==> config.mk <==
export PLATFORM = asap7
export DESIGN_NAME = multicycle_ctrl_fsm_flat
export DESIGN_NICKNAME = d
export VERILOG_FILES = /design/src/rtl/multicycle_ctrl_fsm_if.sv /design/src/rtl/multicycle_ctrl_fsm.sv /design/src/flat_wrapper.sv
export SDC_FILE = /design/constraint.sdc
export NUM_CORES = 1
export LEC_CHECK = 0
export ABC_CLOCK_PERIOD_IN_PS = 435
export BUFFER_PORTS_ARGS = -buffer_cell BUFx4_ASAP7_75t_R
export CORE_UTILIZATION = 40
export CORNER = TC
export DETAILED_ROUTE_END_ITERATION = 7
export GPL_TIMING_DRIVEN = 0
export HOLD_SLACK_MARGIN = 8.0
export PLACE_DENSITY_LB_ADDON = 0.08
export SYNTH_ARGS = -nofsm -noshare
export SYNTH_HDL_FRONTEND = slang
export SYNTH_SLANG_ARGS = --single-unit
==> constraint.sdc <==
# times in ps, capacitances in fF
create_clock -name clk -period 435 [get_ports clk]
set_clock_uncertainty 20 [all_clocks]
set_input_delay 0 -clock clk [delete_from_list [all_inputs] [get_ports clk]]
set_output_delay 0 -clock clk [all_outputs]
set_load 3 [all_outputs]
==> src/rtl/multicycle_ctrl_fsm_if.sv <==
// Memory handshake between the multicycle controller and the memory system.
interface multicycle_ctrl_fsm_if;
  logic mem_req;
  logic mem_ready;

  modport master (output mem_req, input mem_ready);
  modport slave  (input mem_req, output mem_ready);
endinterface

==> src/rtl/multicycle_ctrl_fsm.sv <==
// Main controller for the multicycle RV32I datapath: sequences each instruction class,
// drives mux selects and write strobes, stalls on the memory handshake, traps on faults.
module multicycle_ctrl_fsm #(
  parameter int MEM_TIMEOUT  = 16,
  parameter bit ILLEGAL_TRAP = 1'b1,
  parameter int CNT_W        = 5
) (
  input  logic                         clk,
  input  logic                         reset,
  input  logic [6:0]                   op,
  multicycle_ctrl_fsm_if.master        mem,
  output logic                         AdrSrc,
  output logic                         IRWrite,
  output logic                         PCUpdate,
  output logic                         Branch,
  output logic                         MemWrite,
  output logic                         RegWrite,
  output logic [1:0]                   ResultSrc,
  output logic [1:0]                   ALUSrcA,
  output logic [1:0]                   ALUSrcB,
  output logic [1:0]                   ALUOp,
  output logic                         illegal_op,
  output logic                         bus_err,
  output logic [3:0]                   state_o
);

  typedef enum logic [3:0] {
    S_FETCH    = 4'd0,
    S_DECODE   = 4'd1,
    S_MEMADR   = 4'd2,
    S_MEMREAD  = 4'd3,
    S_MEMWB    = 4'd4,
    S_MEMWRITE = 4'd5,
    S_EXECR    = 4'd6,
    S_EXECI    = 4'd7,
    S_ALUWB    = 4'd8,
    S_BEQ      = 4'd9,
    S_JAL      = 4'd10,
    S_TRAP     = 4'd15
  } state_t;

  typedef struct packed {
    logic       mem_req;
    logic       adr_src;
    logic       ir_write;
    logic       pc_update;
    logic       branch;
    logic       mem_write;
    logic       reg_write;
    logic [1:0] result_src;
    logic [1:0] alu_src_a;
    logic [1:0] alu_src_b;
    logic [1:0] alu_op;
  } ctrl_t;

  localparam logic [6:0] OP_LOAD  = 7'b0000011;
  localparam logic [6:0] OP_STORE = 7'b0100011;
  localparam logic [6:0] OP_RTYPE = 7'b0110011;
  localparam logic [6:0] OP_ITYPE = 7'b0010011;
  localparam logic [6:0] OP_BEQ   = 7'b1100011;
  localparam logic [6:0] OP_JAL   = 7'b1101111;

  localparam bit             TMO_EN   = (MEM_TIMEOUT != 0);
  localparam logic [CNT_W-1:0] TMO_LAST = CNT_W'(MEM_TIMEOUT - 1);

  state_t           state_reg, state_next;
  logic [CNT_W-1:0] cnt_reg, cnt_next;
  logic             illegal_op_reg, illegal_op_next;
  logic             bus_err_reg, bus_err_next;
  logic             in_mem;
  logic             mem_wait;
  ctrl_t            ctrl_comb;
  ctrl_t            ctrl_out;

  always_ff @(posedge clk) begin
    if (reset) begin
      state_reg      <= S_FETCH;
      cnt_reg        <= '0;
      illegal_op_reg <= 1'b0;
      bus_err_reg    <= 1'b0;
    end else begin
      state_reg      <= state_next;
      cnt_reg        <= cnt_next;
      illegal_op_reg <= illegal_op_next;
      bus_err_reg    <= bus_err_next;
    end
  end

  always_comb begin
    state_next      = state_reg;
    illegal_op_next = illegal_op_reg;
    bus_err_next    = bus_err_reg;
    ctrl_comb       = '0;
    in_mem          = 1'b0;
    mem_wait        = 1'b0;
    cnt_next        = cnt_reg;

    case (state_reg)
      S_FETCH: begin
        in_mem               = 1'b1;
        ctrl_comb.mem_req    = 1'b1;
        ctrl_comb.alu_src_b  = 2'b10;
        ctrl_comb.result_src = 2'b10;
        ctrl_comb.ir_write   = mem.mem_ready;
        ctrl_comb.pc_update  = mem.mem_ready;
        if (mem.mem_ready) state_next = S_DECODE;
      end
      S_DECODE: begin
        ctrl_comb.alu_src_a = 2'b01;
        ctrl_comb.alu_src_b = 2'b01;
        case (op)
          OP_LOAD, OP_STORE: state_next = S_MEMADR;
          OP_RTYPE:          state_next = S_EXECR;
          OP_ITYPE:          state_next = S_EXECI;
          OP_BEQ:            state_next = S_BEQ;
          OP_JAL:            state_next = S_JAL;
          default: begin
            if (ILLEGAL_TRAP) begin
              state_next      = S_TRAP;
              illegal_op_next = 1'b1;
            end else begin
              state_next = S_FETCH;
            end
          end
        endcase
      end
      S_MEMADR: begin
        ctrl_comb.alu_src_a = 2'b10;
        ctrl_comb.alu_src_b = 2'b01;
        state_next = (op == OP_LOAD) ? S_MEMREAD : S_MEMWRITE;
      end
      S_MEMREAD: begin
        in_mem            = 1'b1;
        ctrl_comb.mem_req = 1'b1;
        ctrl_comb.adr_src = 1'b1;
        if (mem.mem_ready) state_next = S_MEMWB;
      end
      S_MEMWB: begin
        ctrl_comb.result_src = 2'b01;
        ctrl_comb.reg_write  = 1'b1;
        state_next = S_FETCH;
      end
      S_MEMWRITE: begin
        in_mem              = 1'b1;
        ctrl_comb.mem_req   = 1'b1;
        ctrl_comb.adr_src   = 1'b1;
        ctrl_comb.mem_write = mem.mem_ready;
        if (mem.mem_ready) state_next = S_FETCH;
      end
      S_EXECR: begin
        ctrl_comb.alu_src_a = 2'b10;
        ctrl_comb.alu_op    = 2'b10;
        state_next = S_ALUWB;
      end
      S_EXECI: begin
        ctrl_comb.alu_src_a = 2'b10;
        ctrl_comb.alu_src_b = 2'b01;
        ctrl_comb.alu_op    = 2'b10;
        state_next = S_ALUWB;
      end
      S_ALUWB: begin
        ctrl_comb.reg_write = 1'b1;
        state_next = S_FETCH;
      end
      S_BEQ: begin
        ctrl_comb.alu_src_a = 2'b10;
        ctrl_comb.alu_op    = 2'b01;
        ctrl_comb.branch    = 1'b1;
        state_next = S_FETCH;
      end
      S_JAL: begin
        ctrl_comb.alu_src_a = 2'b01;
        ctrl_comb.alu_src_b = 2'b10;
        ctrl_comb.pc_update = 1'b1;
        state_next = S_ALUWB;
      end
      S_TRAP:  state_next = S_TRAP;
      default: state_next = S_FETCH;
    endcase

    // A ready arriving on the last allowed cycle still wins over the timeout.
    mem_wait = in_mem && !mem.mem_ready;
    if (TMO_EN && mem_wait && (cnt_reg == TMO_LAST)) begin
      state_next   = S_TRAP;
      bus_err_next = 1'b1;
    end

    if (state_next != state_reg) begin
      cnt_next = '0;
    end else if (mem_wait && (cnt_reg != {CNT_W{1'b1}})) begin
      cnt_next = cnt_reg + CNT_W'(1);
    end
  end

  assign ctrl_out    = reset ? '0 : ctrl_comb;
  assign mem.mem_req = ctrl_out.mem_req;
  assign AdrSrc      = ctrl_out.adr_src;
  assign IRWrite     = ctrl_out.ir_write;
  assign PCUpdate    = ctrl_out.pc_update;
  assign Branch      = ctrl_out.branch;
  assign MemWrite    = ctrl_out.mem_write;
  assign RegWrite    = ctrl_out.reg_write;
  assign ResultSrc   = ctrl_out.result_src;
  assign ALUSrcA     = ctrl_out.alu_src_a;
  assign ALUSrcB     = ctrl_out.alu_src_b;
  assign ALUOp       = ctrl_out.alu_op;
  assign illegal_op  = !reset && illegal_op_reg;
  assign bus_err     = !reset && bus_err_reg;
  assign state_o     = reset ? 4'd0 : state_reg;

endmodule

==> src/flat_wrapper.sv <==
// flat-port wrapper written by rule: the top's interface ports become plain ports
module multicycle_ctrl_fsm_flat 
#(
  parameter int MEM_TIMEOUT  = 16,
  parameter bit ILLEGAL_TRAP = 1'b1,
  parameter int CNT_W        = 5
)
  (clk, reset, op, AdrSrc, IRWrite, PCUpdate, Branch, MemWrite, RegWrite, ResultSrc, ALUSrcA, ALUSrcB, ALUOp, illegal_op, bus_err, state_o, mem_mem_req, mem_mem_ready);
  multicycle_ctrl_fsm_if mem_i ();
  input  logic clk;
  input  logic reset;
  input  logic [6:0] op;
  output logic AdrSrc;
  output logic IRWrite;
  output logic PCUpdate;
  output logic Branch;
  output logic MemWrite;
  output logic RegWrite;
  output logic [1:0] ResultSrc;
  output logic [1:0] ALUSrcA;
  output logic [1:0] ALUSrcB;
  output logic [1:0] ALUOp;
  output logic illegal_op;
  output logic bus_err;
  output logic [3:0] state_o;
  output wire logic [$bits(mem_i.mem_req)-1:0] mem_mem_req;
  input wire logic [$bits(mem_i.mem_ready)-1:0] mem_mem_ready;
  assign mem_mem_req = mem_i.mem_req;
  assign mem_i.mem_ready = mem_mem_ready;
  multicycle_ctrl_fsm #(.MEM_TIMEOUT(MEM_TIMEOUT), .ILLEGAL_TRAP(ILLEGAL_TRAP), .CNT_W(CNT_W)) u_core (.clk(clk), .reset(reset), .op(op), .mem(mem_i), .AdrSrc(AdrSrc), .IRWrite(IRWrite), .PCUpdate(PCUpdate), .Branch(Branch), .MemWrite(MemWrite), .RegWrite(RegWrite), .ResultSrc(ResultSrc), .ALUSrcA(ALUSrcA), .ALUSrcB(ALUSrcB), .ALUOp(ALUOp), .illegal_op(illegal_op), .bus_err(bus_err), .state_o(state_o));
endmodule
==> run summary, run 1 <==
Detailed placement ended at an HPWL of 329 um. The mean area per synthesized cell is 0.109 um2. Among all flip-flop cells after synthesis, the most frequent one is DFFHQNx1. In this design, the stage delay of the slowest critical-path cell is 67 ps. In this run the tightest slew margin relative to its limit is 81.3%. The share of the synthesized area in compound gates (AO/OA/AOI/OAI) works out to 21.3%. The cell area power density was 7430 mW/mm2. Buffers added to address setup during post-CTS repair amount to 0. The main combinational cell family by area after synthesis is simple AND/OR/NAND/NOR gates. The row count is 23. The logs give 235 for the post-route non-filler standard cell count and 229 for the placed cell count.

Synthesis inferred 11 register bits. After Yosys synthesis, full adders, half adders and majority gates account for 0% of the synthesized area. The floorplan step set the die height to 8.49 um.

In the post-synthesis netlist, the biggest area contributors are DFFHQNx1 19%, AND3x1 7.3%, OR4x1 6.1%. The total wire length was 401 um; the post-synthesis share of cell area spent on xor and xnor gates was 4.76%. Timing would allow up to 2900 MHz. The proportion of layout cells with a drive suffix above 1 works out to 42.3%. Internal power comes to 0.0000963 W. The core area was 39.9 um2. The clock passes through at most 2 buffers.

The synthesized-area fraction occupied by and/or/nand/nor cells works out to 46.6%. Of the available clock period, the critical path in the final layout requires 79.2%. The critical path contains buffers and inverters numbering 0 combined. Worst setup path category: reg -> reg. The tools report the max-capacitance violation count as 0. The width of the die was 8.49 um; the switching power total was 0.0000649 W.

In the routed layout, each cell is associated on average with a via count of 6.55. TritonCTS built the clock tree. The H-tree level count came out at 1.

The number of sinks handled by clock tree synthesis was 11. The slowest stage of the critical path is the DFFHQNx1 cell. Walking the worst path, the cells encountered are OR4x1, OR4x1, OA21x2, OA211x2, AO32x1, AND5x1.

Per report_power, the clock group accounts for 17.0% of the total. 0 antenna diodes ended up in the layout. Remaining global-route overflow: 0.

After filler insertion, the fill cell instance count of the layout stands at 241. The leading area contributor after synthesis is DFFHQNx1. The global-route usage over all layers is 6.97%. The worst setup path is launched from a flip-flop. The number of synthesis warnings was 1; the first-pass iteration count of the detailed router was 3. The power share of the combinational group came out at 59.8%. The floorplan step defined a die boundary enclosing 72.0 um2. The tools report the final total negative setup slack as 0 ps. The final critical path time including I/O delays and setup is 345 ps. Setup repair after global routing left no endpoint under its margin. The routed layout has 1539 vias. The number of different library cells in the post-synthesis netlist is 29. The logs give 0 for the final-report max-slew violation count and 641 um for the global-route wire length before repair. The tools report the worst ir drop on vdd as 2.37 mV. At the pin with the least slew margin, the transition time is 60.0 ps. The run gives 0 as the setup violation total in the final timing report. The logs give 0.502 for the weighted congestion at the end of routability-driven global placement and 18 for the number of DRC violations after detailed-routing iteration 0. Entering global routing, the biggest net connects 11 pins. After clock tree synthesis, the clock-pin slew on the worst setup and hold paths is 23 ps. The required time of the critical path was 453 ps; the total nets after synthesis was 164. 31 I/O pins were placed. The path class of the tightest hold or removal check is in -> reg. STA classifies the critical path endpoint as a flip-flop. In the layout the commonest cells are 29 x BUFx4, 14 x BUFx2, 14 x AND3x1. Dividing the detail-routed wire length by the instance count gives 1.71 um. The arrival time at the worst endpoint is 362 ps, and the relative area change from synthesis to final layout is 28.9%. The detail route stage leaves a number of antenna-violating nets equal to 0. The clock network latency to the later pin of the worst-skew pair came out at 41 ps. In the routed design, unresolved DRC markers number 0. The total number of nets in the final design is 200, and the switching part of the total power is 40.3%. Counting flops with an async set or reset pin after synthesis yields a share of 0%.

The register with the most flip-flops in the layout has 5 of them. The most numerous cell type found on the critical path is OR4x1. The synthesized netlist cell count was 154. The netlist area before placement came out at 16.8 um2. For the number of buffers inserted during clock tree synthesis, the log shows 3.

The run gives 19.0% as the sequential cell area fraction in the yosys report. The sequential group share of total power is 23.2%, and the effective utilization at floorplan is 42.2%. The count of input and output buffers is 29.

The library cell used most frequently in the layout, excluding fill and tap cells, is BUFx4. On the critical path the largest part of the delay comes from simple AND/OR/NAND/NOR gates. The fraction of synthesized cell area taken by the top area cell type is 19.0%, and the number of global-route vias before repair is 1446. The logs give 0 for the final-report hold violation count and 21.1 nW for the static leakage power. Along the worst path, the maximum fanout reaches 5. The root buffer cell chosen for the clock tree is BUFx2. The flow ran to the end, and the final reports show no timing, DRC or antenna violations.
layer usage:
layer  GRT usage, %  vias to the layer above  wire [um]
M2             15.3                      800        151
M7                0                        -          0
M5             1.38                        0         10
M3             14.6                       88        197
M6                0                        0          0
M1                -                      636          -
M4             2.26                       15         41
cells by family (layout without fill, tap and decap cells):
group           after synthesis  in the layout
xor+xnor                      5              5
compound gates               32             32
flops                        11             11
buf+inv                      24             59
simple gates                 82             82
path summary, 6_finish.rpt:
| check | startpoint | end | slack [ps] | cells past startpoint |
|---|---|---|---|---|
| worst max-delay path | u_core.cnt_reg[1] | u_core.cnt_reg[3] | 90 | 6 |
| worst min register to register | u_core.illegal_op_reg | u_core.illegal_op_reg | 37 | 1 |
| worst min-delay path | reset | u_core.cnt_reg[3] | 9 | 5 |
| worst max register to register | u_core.cnt_reg[1] | u_core.cnt_reg[3] | 90 | 6 |
worst reg2reg max path: cells and delay by family, from the launching register on:
kind               cells  stage delay [ps]
and+or+nand+nor        3              129
AOI/OAI and AO/OA      3              125
DFF                    1               67
per-stage QoR:
stage	util (%)	setup WS [ps]	total power [W]	area, um2	hold WS [ps]
6_report	54.4	90.5	0.000161	21.7	9.40
3_3_place_gp	53.0	95.5	0.000134	21.1	26.2
4_1_cts	54.4	93.1	0.000161	21.7	11.1
2_1_floorplan	-	115	0.000113	16.8	7.94
5_1_grt	54.4	84.6	0.000166	21.7	11.8
3_5_place_dp	53.0	92.2	0.000135	21.1	25.3
cell usage after synthesis (4+ instances only):
cell / number
OR3x1: 6
OA21x2: 9
AO21x1: 8
NOR2x1: 10
DFFHQNx1: 11
AND4x1: 8
AND3x1: 14
INVx1: 13
AND2x2: 10
BUFx2: 9
NAND2x1: 9
OR4x1: 10
AOI21x1: 4
AND5x1: 6
cell type report:
| class | count | area (um2) | share of cell area (%) |
|---|---|---|---|
| Timing Repair Buffer | 31 | 3.11 | 14.3 |
| Clock buffer | 4 | 0.423 | 1.95 |
| Buffer | 11 | 0.831 | 3.83 |
| Tap cell | 46 | 1.34 | 6.18 |
| Sequential cell | 11 | 3.21 | 14.8 |
| Multi-Input combinational cell | 119 | 12.2 | 56.3 |
| Inverter | 13 | 0.569 | 2.62 |
power groups by stage:
stage | clock network, W | registers, W | logic [W]
after global placement | 0 | 0.0000386 | 0.0000951
after CTS | 0.0000273 | 0.0000374 | 0.0000964
after floorplan | 0 | 0.0000383 | 0.0000743
after global routing | 0.0000284 | 0.0000376 | 0.000100
after detailed placement | 0 | 0.0000387 | 0.0000958
final | 0.0000275 | 0.0000374 | 0.0000964
timing repair:
item / 4_1_cts / 5_1_grt
hold endpoints to repair: 4 / 0
resized for setup: 0 / 0
hold buffers: 2 / 0
(Power assumes the default switching activity.)
==> inputs of run 2 (changes only) <==
--- a/config.mk
+++ b/config.mk
@@ -5,7 +5,8 @@
 export SDC_FILE = /design/constraint.sdc
 export NUM_CORES = 1
 export LEC_CHECK = 0
-export ABC_CLOCK_PERIOD_IN_PS = 435
+export ABC_AREA = 1
+export ABC_CLOCK_PERIOD_IN_PS = 345
 export BUFFER_PORTS_ARGS = -buffer_cell BUFx4_ASAP7_75t_R
 export CORE_UTILIZATION = 40
 export CORNER = TC
==> constraint.sdc (replaced) <==
# times in ps, capacitances in fF
create_clock -name clk -period 345 [get_ports clk]
set_clock_uncertainty 20 [all_clocks]
set_input_delay 0 -clock clk [delete_from_list [all_inputs] [get_ports clk]]
set_output_delay 0 -clock clk [all_outputs]
set_load 3 [all_outputs]
==> run summary, run 2 <==
The number of different library cells in the post-synthesis netlist was 32 (+10%). The setup violation total in the final timing report was 0 (unchanged); the total nets after synthesis was 195 (+19%). Maximum clock frequency: 3060 MHz (+5.4%). The tools report the number of buffers on the longest clock path as 2 (unchanged). The run gives 21.4 um2 (+27%) as the netlist area before placement.

The number of top-level pins was 31 (unchanged). The critical path starts at u_core.state_reg[3]. The global-route usage over all layers was 5.79% (-1.2 points).

The required time of the critical path is 352 ps (-101 ps), and the total number of nets in the final design is 231 (+16%). STA classifies the critical path startpoint as a flip-flop. The proportion of layout cells with a drive suffix above 1 came out at 38.2% (-4.1 points). The critical path is of the reg -> reg type.

The remaining design rule violation count is 0 (unchanged), and the fraction of synthesized cell area taken by the top area cell type is 15.0% (-4.1 points). The cell area power density was 9750 mW/mm2 (+31%). The final core utilization is 51.5% (-2.9 points), and the relative area change from synthesis to final layout is 22.9%. Leaving out fill and tap cells, the most frequent cells in the layout are 29 x BUFx4, 28 x NOR2x1, 20 x NAND2x1, 20 x INVx1, 13 x AOI21x1. For the number of buffers inserted during clock tree synthesis, the log shows 3 (unchanged). The capture point of the worst reg-to-reg path is u_core.cnt_reg[2]. Final HPWL from detailed placement: 355 um (+8.1%).

The width of the die was 9.32 um (+9.8%). The number of nets still failing antenna checks after routing is 0 (unchanged). The maximum number of pins on one net before global-route repair is 11 (unchanged), and the count of input and output buffers is 29 (unchanged).

TritonCTS built the clock tree. The number of DRC violations after detailed-routing iteration 0 is 12 (-6). The remaining global-route overflow is 0 (unchanged), and the number of flip-flops in the largest register is 5 (unchanged). The sequential cell area fraction in the yosys report is 15.0% (-4.1 points). The routed length per instance is 1.48 um (-13%). Number of global-route vias before repair: 1454 (+0.55%).

After synthesis, the cell types taking the most area are DFFHQNx1 15%, NOR2x1 11%, NAND2x1 8.2%. The final critical path time including I/O delays and setup is 327 ps (-17.7 ps), and the total wire length is 402 um (+0.25%). The tools report the clock network latency to the later pin of the worst-skew pair as 39 ps (-2 ps). The row count is 26 (+13%), and the async set-reset flop share out of synthesis is 0% (unchanged). The startpoint identified for the worst register-to-register timing path is u_core.state_reg[3]. Leaving out fill and tap cells, the most frequent cell in the layout is BUFx4. Post-CTS setup buffer count: 0 (unchanged).

The final-report max-slew violation count came out at 0 (unchanged). The tools report the core area as 51.2 um2 (+28%). The final-report hold violation count was 0 (unchanged); the register clock-pin slew on the reported worst setup and hold paths was 20 ps (-3 ps). The run gives 0 (unchanged) as the max-capacitance violation count.

The global-route wire length before repair is 657 um (+2.5%), and the measured slew at the worst slew-check pin is 59.1 ps (-0.928 ps). For the antenna diode count, the log shows 0 (unchanged). The H-tree level count is 1 (unchanged). Following the worst setup path forward leads to its endpoint at u_core.cnt_reg[2]. For the total via count after detailed routing, the log shows 1530 (-0.58%). The final total negative setup slack was 0 ps (unchanged).

The logs give 334 ps (-28 ps) for the arrival time at the worst endpoint and 18 ps (-72 ps) for the internal reg-to-reg setup slack. The weighted congestion at the end of routability-driven global placement came out at 0.544 (+8.6%). Final critical-path setup slack: 18.2 ps (-72.3 ps). The flip-flop and latch count after synthesis is 11 (unchanged). The largest total area in the synthesized netlist belongs to DFFHQNx1. Clock tree synthesis selected as its root buffer the cell BUFx2. The effective utilization at floorplan came out at 41.9% (-0.29 points). The most frequently used cell type in the post-synthesis netlist was NOR2x1. The tools report the number of synthesis warnings as 1 (unchanged). The tools report the synthesized netlist cell count as 185 (+20%).

Worst min-delay path class: in -> reg. Maximum fanout along the worst path: 8 (+3). The commonest cells after synthesis are 28 x NOR2x1, 20 x INVx1, 20 x NAND2x1. The first-pass iteration count of the detailed router was 2 (-1).

Setup repair after global routing left no endpoint under its margin. For the worst slew slack as a fraction of its limit, the log shows 81.5% (+0.29 points). The mean area per synthesized cell is 0.116 um2 (+6.0%). The flow ran to the end, and the final reports show no timing, DRC or antenna violations. The worst setup path is captured at a flip-flop. The worst slack at placement is 17.4 ps (-74.9 ps).

Area of the die: 86.9 um2 (+21%). The static leakage power came out at 25.2 nW (+19%). The average via count per standard cell came out at 5.63 (-14%). The worst ir drop on vdd was 1.69 mV (-29%); the vertical die dimension was 9.32 um (+9.8%). The ratio of final minimum period to clock period is 94.7% (+16 points), and the number of sinks handled by clock tree synthesis is 11 (unchanged). The count of cells along the worst register-to-register path was 9 (+3). For this run, the leading register cell type out of synthesis is DFFHQNx1.
==> run 2: cell types whose count changed in the layout (fill, tap and decap cells not counted), moves of 9 or more <==
cell | before | now
NAND2x1 | 9 | 20
OR4x1 | 10 | 0
AOI21x1 | 4 | 13
OAI21x1 | 3 | 12
NOR2x1 | 10 | 28
==> run 2: where the power goes <==
part | leakage (nW) | internal, W | switching (W)
sequential | 2.43 | 0.0000452 | 0.00000316
clock | 0.273 | 0.0000117 | 0.0000120
combinational | 22.5 | 0.0000732 | 0.000112
==> run 2: what timing repair did <==
item / CTS / global route
hold buffers: 2 / 0
endpoints found under the hold margin: 1 / 0
gates resized for setup: 0 / 0
==> run 2: layer usage <==
layer,global-route usage (%),vias up,wire (um)
M2,13.4,784,163
M7,0,-,0
M6,0,0,0
M3,11.7,71,192
M5,1.62,0,12
M1,-,659,-
M4,1.31,16,33
==> run 2: cell type report <==
cell class | instances | area [um2]
Buffer | 8 | 1.12
Clock buffer | 4 | 0.292
Fill cell | 286 | 24.8
Inverter | 24 | 1.21
Multi-Input combinational cell | 142 | 15.9
Sequential cell | 11 | 3.21
Tap cell | 52 | 1.52
Timing Repair Buffer | 31 | 3.11
==> run 2: logic make-up (layout without fill, tap and decap cells) <==
family | after synthesis | count (layout) | synth area share, %
xor gates and xnor gates | 4 | 4 | 3.06
buffers and inverters | 32 | 67 | 10.9
AOI/OAI and AO/OA | 40 | 40 | 20.8
and+or+nand+nor | 98 | 98 | 50.3
DFF | 11 | 11 | 15.0
==> run 2: how the worst min path moves through the flow <==
| stage | slack (ps) | to | start | depth (start not counted) |
|---|---|---|---|---|
| 5_1_grt | 19 | u_core.illegal_op_reg | reset | 5 |
| 3_3_place_gp | 32 | u_core.illegal_op_reg | reset | 3 |
| 3_5_place_dp | 33 | u_core.illegal_op_reg | reset | 3 |
| 2_1_floorplan | -5 | state_o[3] | reset | 1 |
| 4_1_cts | 17 | u_core.illegal_op_reg | op[6] | 5 |
| 6_report | 15 | u_core.illegal_op_reg | op[6] | 5 |
==> run 2: stage by stage <==
stage / cells / power (W) / hold WS [ps] / instance area, um2
final: 272 / 0.000257 / 14.9 / 26.4
after global routing: 272 / 0.000266 / 19.5 / 26.4
after CTS: 272 / 0.000259 / 16.5 / 26.4
after detailed placement: 266 / 0.000236 / 33.0 / 25.9
after global placement: 266 / 0.000235 / 32.4 / 25.9
after floorplan: 185 / 0.000203 / -5.27 / 21.4
==> run 2: worst max-delay path, cell delays in order (launching register included) <==
cell	delay, ps
DFFHQNx1	61
BUFx12f	26
NAND2x2	33
NOR2x2	29
NOR2x2	17
AOI21x1	22
OA21x2	34
AND2x4	25
XOR2x1	26
NOR3x1	15
==> inputs of run 3 (changes only) <==
--- a/config.mk
+++ b/config.mk
@@ -10,6 +10,7 @@
 export BUFFER_PORTS_ARGS = -buffer_cell BUFx4_ASAP7_75t_R
 export CORE_UTILIZATION = 40
 export CORNER = TC
+export CTS_BUF_LIST = BUFx8_ASAP7_75t_R
 export DETAILED_ROUTE_END_ITERATION = 7
 export GPL_TIMING_DRIVEN = 0
 export HOLD_SLACK_MARGIN = 8.0
==> run summary, run 3 (synthesis results as in run 2) <==
Total via count after detailed routing: 1533 (+0.20%). The number of global-route vias before repair was 1465 (+0.76%). The count of cells along the worst register-to-register path was 9 (unchanged); the remaining global-route overflow was 0 (unchanged).

The top cell types in the final layout, fill and taps aside, are 29 x BUFx4, 28 x NOR2x1, 21 x INVx1. The run gives 0.544 (unchanged) as the weighted congestion at the end of routability-driven global placement. The proportion of layout cells with a drive suffix above 1 is 37.7% (-0.45 points), and the worst-case hold slack is 14.8 ps (-0.109 ps). The tools report the number of sinks handled by clock tree synthesis as 11 (unchanged). The number of nets still failing antenna checks after routing is 0 (unchanged). The logs give 0 (unchanged) for the remaining design rule violation count and 25.9 um2 (unchanged) for the cell area reported after detailed placement. The worst ir drop on vdd was 2.15 mV (+27%). The run gives 2 (unchanged) as the first-pass iteration count of the detailed router.

The biggest cell delay along the critical path came out at 58 ps (-3 ps). Setup repair after global routing left no endpoint under its margin. The library cell contributing the largest single delay on the critical path is DFFHQNx1.

The register clock-pin slew on the reported worst setup and hold paths is 11 ps (-9 ps), and the cell area after layout is 26.6 um2 (+1.1%). The effective utilization at floorplan was 41.9% (unchanged); the count of input and output buffers was 29 (unchanged). The run gives 0 (unchanged) as the final-report max-slew violation count.

The total buffers and inverters traversed by the critical path came out at 1 (unchanged). The number of stages on the worst setup path was 9 (unchanged); the number of buffers inserted during clock tree synthesis was 3 (unchanged). Vertical die dimension: 9.32 um (unchanged). STA classifies the critical path startpoint as a flip-flop. The cell at the root of the clock tree was BUFx8.

The tools report the kind of capture point of the worst setup path as a flip-flop. The critical path is of the reg -> reg type. The area of the die was 86.9 um2 (unchanged); the number of top-level pins was 31 (unchanged). The core area was 51.2 um2 (unchanged).

Grouping stages by cell kind, the critical path spends the most delay in simple AND/OR/NAND/NOR gates. The run gives 0 (unchanged) as the final-report hold violation count. The most common library cell in the layout ignoring fill and taps was BUFx4. For the placed cell count, the log shows 266 (unchanged). The average via count per standard cell was 5.64 (+0.20%); the antenna diode count was 0 (unchanged).

Maximum fanout along the worst path: 8 (unchanged). For the number of DRC violations after detailed-routing iteration 0, the log shows 15 (+3). Total number of nets in the final design: 231 (unchanged). The worst hold path stage count is 5 (unchanged), and the global-route usage over all layers is 5.91% (+0.12 points).

The run finished with clean final reports. Required time of the critical path: 355 ps (+3 ps). The tools report the maximum clock frequency as 3080 MHz (+0.72%). The ratio of final minimum period to clock period was 94.1% (-0.67 points); the number of fill cells was 282 (-1.4%).

Final critical path time including I/O delays and setup: 324 ps (-2.32 ps). The row count is 26 (unchanged), and the number of buffers on the longest clock path is 2 (unchanged). The post-route non-filler standard cell count was 272 (unchanged); the post-CTS setup buffer count was 0 (unchanged). For the worst slew slack as a fraction of its limit, the log shows 81.5% (about the same). The cell type with the highest occurrence count on the critical path was NOR2x2. Global-route wire length before repair: 665 um (+1.2%).

Compared with the post-synthesis result, the final layout area differs by 24.2%. The tightest min-delay check is of the in -> reg type. Max-capacitance violation count: 0 (unchanged). The number of flip-flops in the largest register is 5 (unchanged), and the routed length per instance is 1.49 um (+0.50%).

The tools report the final HPWL from detailed placement as 355 um (unchanged). Arrival time at the worst endpoint: 334 ps (about the same). Traced cell by cell, the critical path runs through BUFx12f, NAND2x2, NOR2x2, NOR2x2, AOI21x1, OA21x2, AND2x4, XOR2x1, NOR3x1. The clock network latency to the later pin of the worst-skew pair is 42 ps (+3 ps), and the total wire length is 404 um (+0.50%).

The width of the die came out at 9.32 um (unchanged). For the H-tree level count, the log shows 1 (unchanged). The tools report the setup violation total in the final timing report as 0 (unchanged). The static leakage power is 25.7 nW (+1.9%). TritonCTS built the clock tree. The tools report the maximum number of pins on one net before global-route repair as 11 (unchanged). The measured slew at the worst slew-check pin is 59.1 ps (+0.0755 ps). The final total negative setup slack is 0 ps (unchanged), and the cell area power density is 10400 mW/mm2 (+6.8%).
-- run 3: repair_timing --
action,in CTS,in global routing
gates resized for setup,0,0
hold endpoints to repair,1,0
hold buffers,2,0
-- run 3: final cells by class --
cell class	count	area (um2)	area share (%)
multi-input cells	142	15.9	59.7
flip-flops and latches	11	3.21	12.0
repair buffers	31	3.11	11.7
well taps	52	1.52	5.69
inverters	24	1.21	4.54
plain buffers	8	1.12	4.21
clock buffers	3	0.525	1.97
clock inverters	1	0.0437	0.164
-- run 3: worst register-to-register path: stages (launching register included) --
cell and delay, ps:
DFFHQNx1 58, BUFx12f 27, NAND2x2 35, NOR2x2 31, NOR2x2 18, AOI21x1 22
OA21x2 35, AND2x4 26, XOR2x1 26, NOR3x1 15
-- run 3: report_power, final --
group	switching [W]	total (W)	leakage [nW]	internal, W
combinational	0.000112	0.000185	22.5	0.0000732
sequential	0.00000316	0.0000489	2.43	0.0000457
clock	0.0000134	0.0000433	0.742	0.0000299
total	0.000128	0.000277	25.7	0.000149
-- run 3: through the flow --
stage,util (%),setup slack (ps),power [W]
floorplan,-,36.2,0.000203
global placement,50.7,19.5,0.000235
detailed placement,50.7,17.4,0.000236
CTS,52.1,21.6,0.000279
global route,52.1,9.17,0.000287
finish,52.1,20.5,0.000277
-- run 3: routing by layer --
layer,routed length (um),up-vias,GRT usage (%)
M7,0,-,0
M6,0,0,0
M5,12,0,1.91
M4,34,17,1.45
M3,193,73,11.7
M2,164,784,13.6
M1,-,659,-
-- run 3: final timing paths --
kind,slack [ps],start,to
hold / removal,15,op[6],u_core.illegal_op_reg
setup reg to reg,21,u_core.state_reg[3],u_core.cnt_reg[2]
hold reg to reg,36,u_core.illegal_op_reg,u_core.illegal_op_reg
setup / recovery,21,u_core.state_reg[3],u_core.cnt_reg[2]
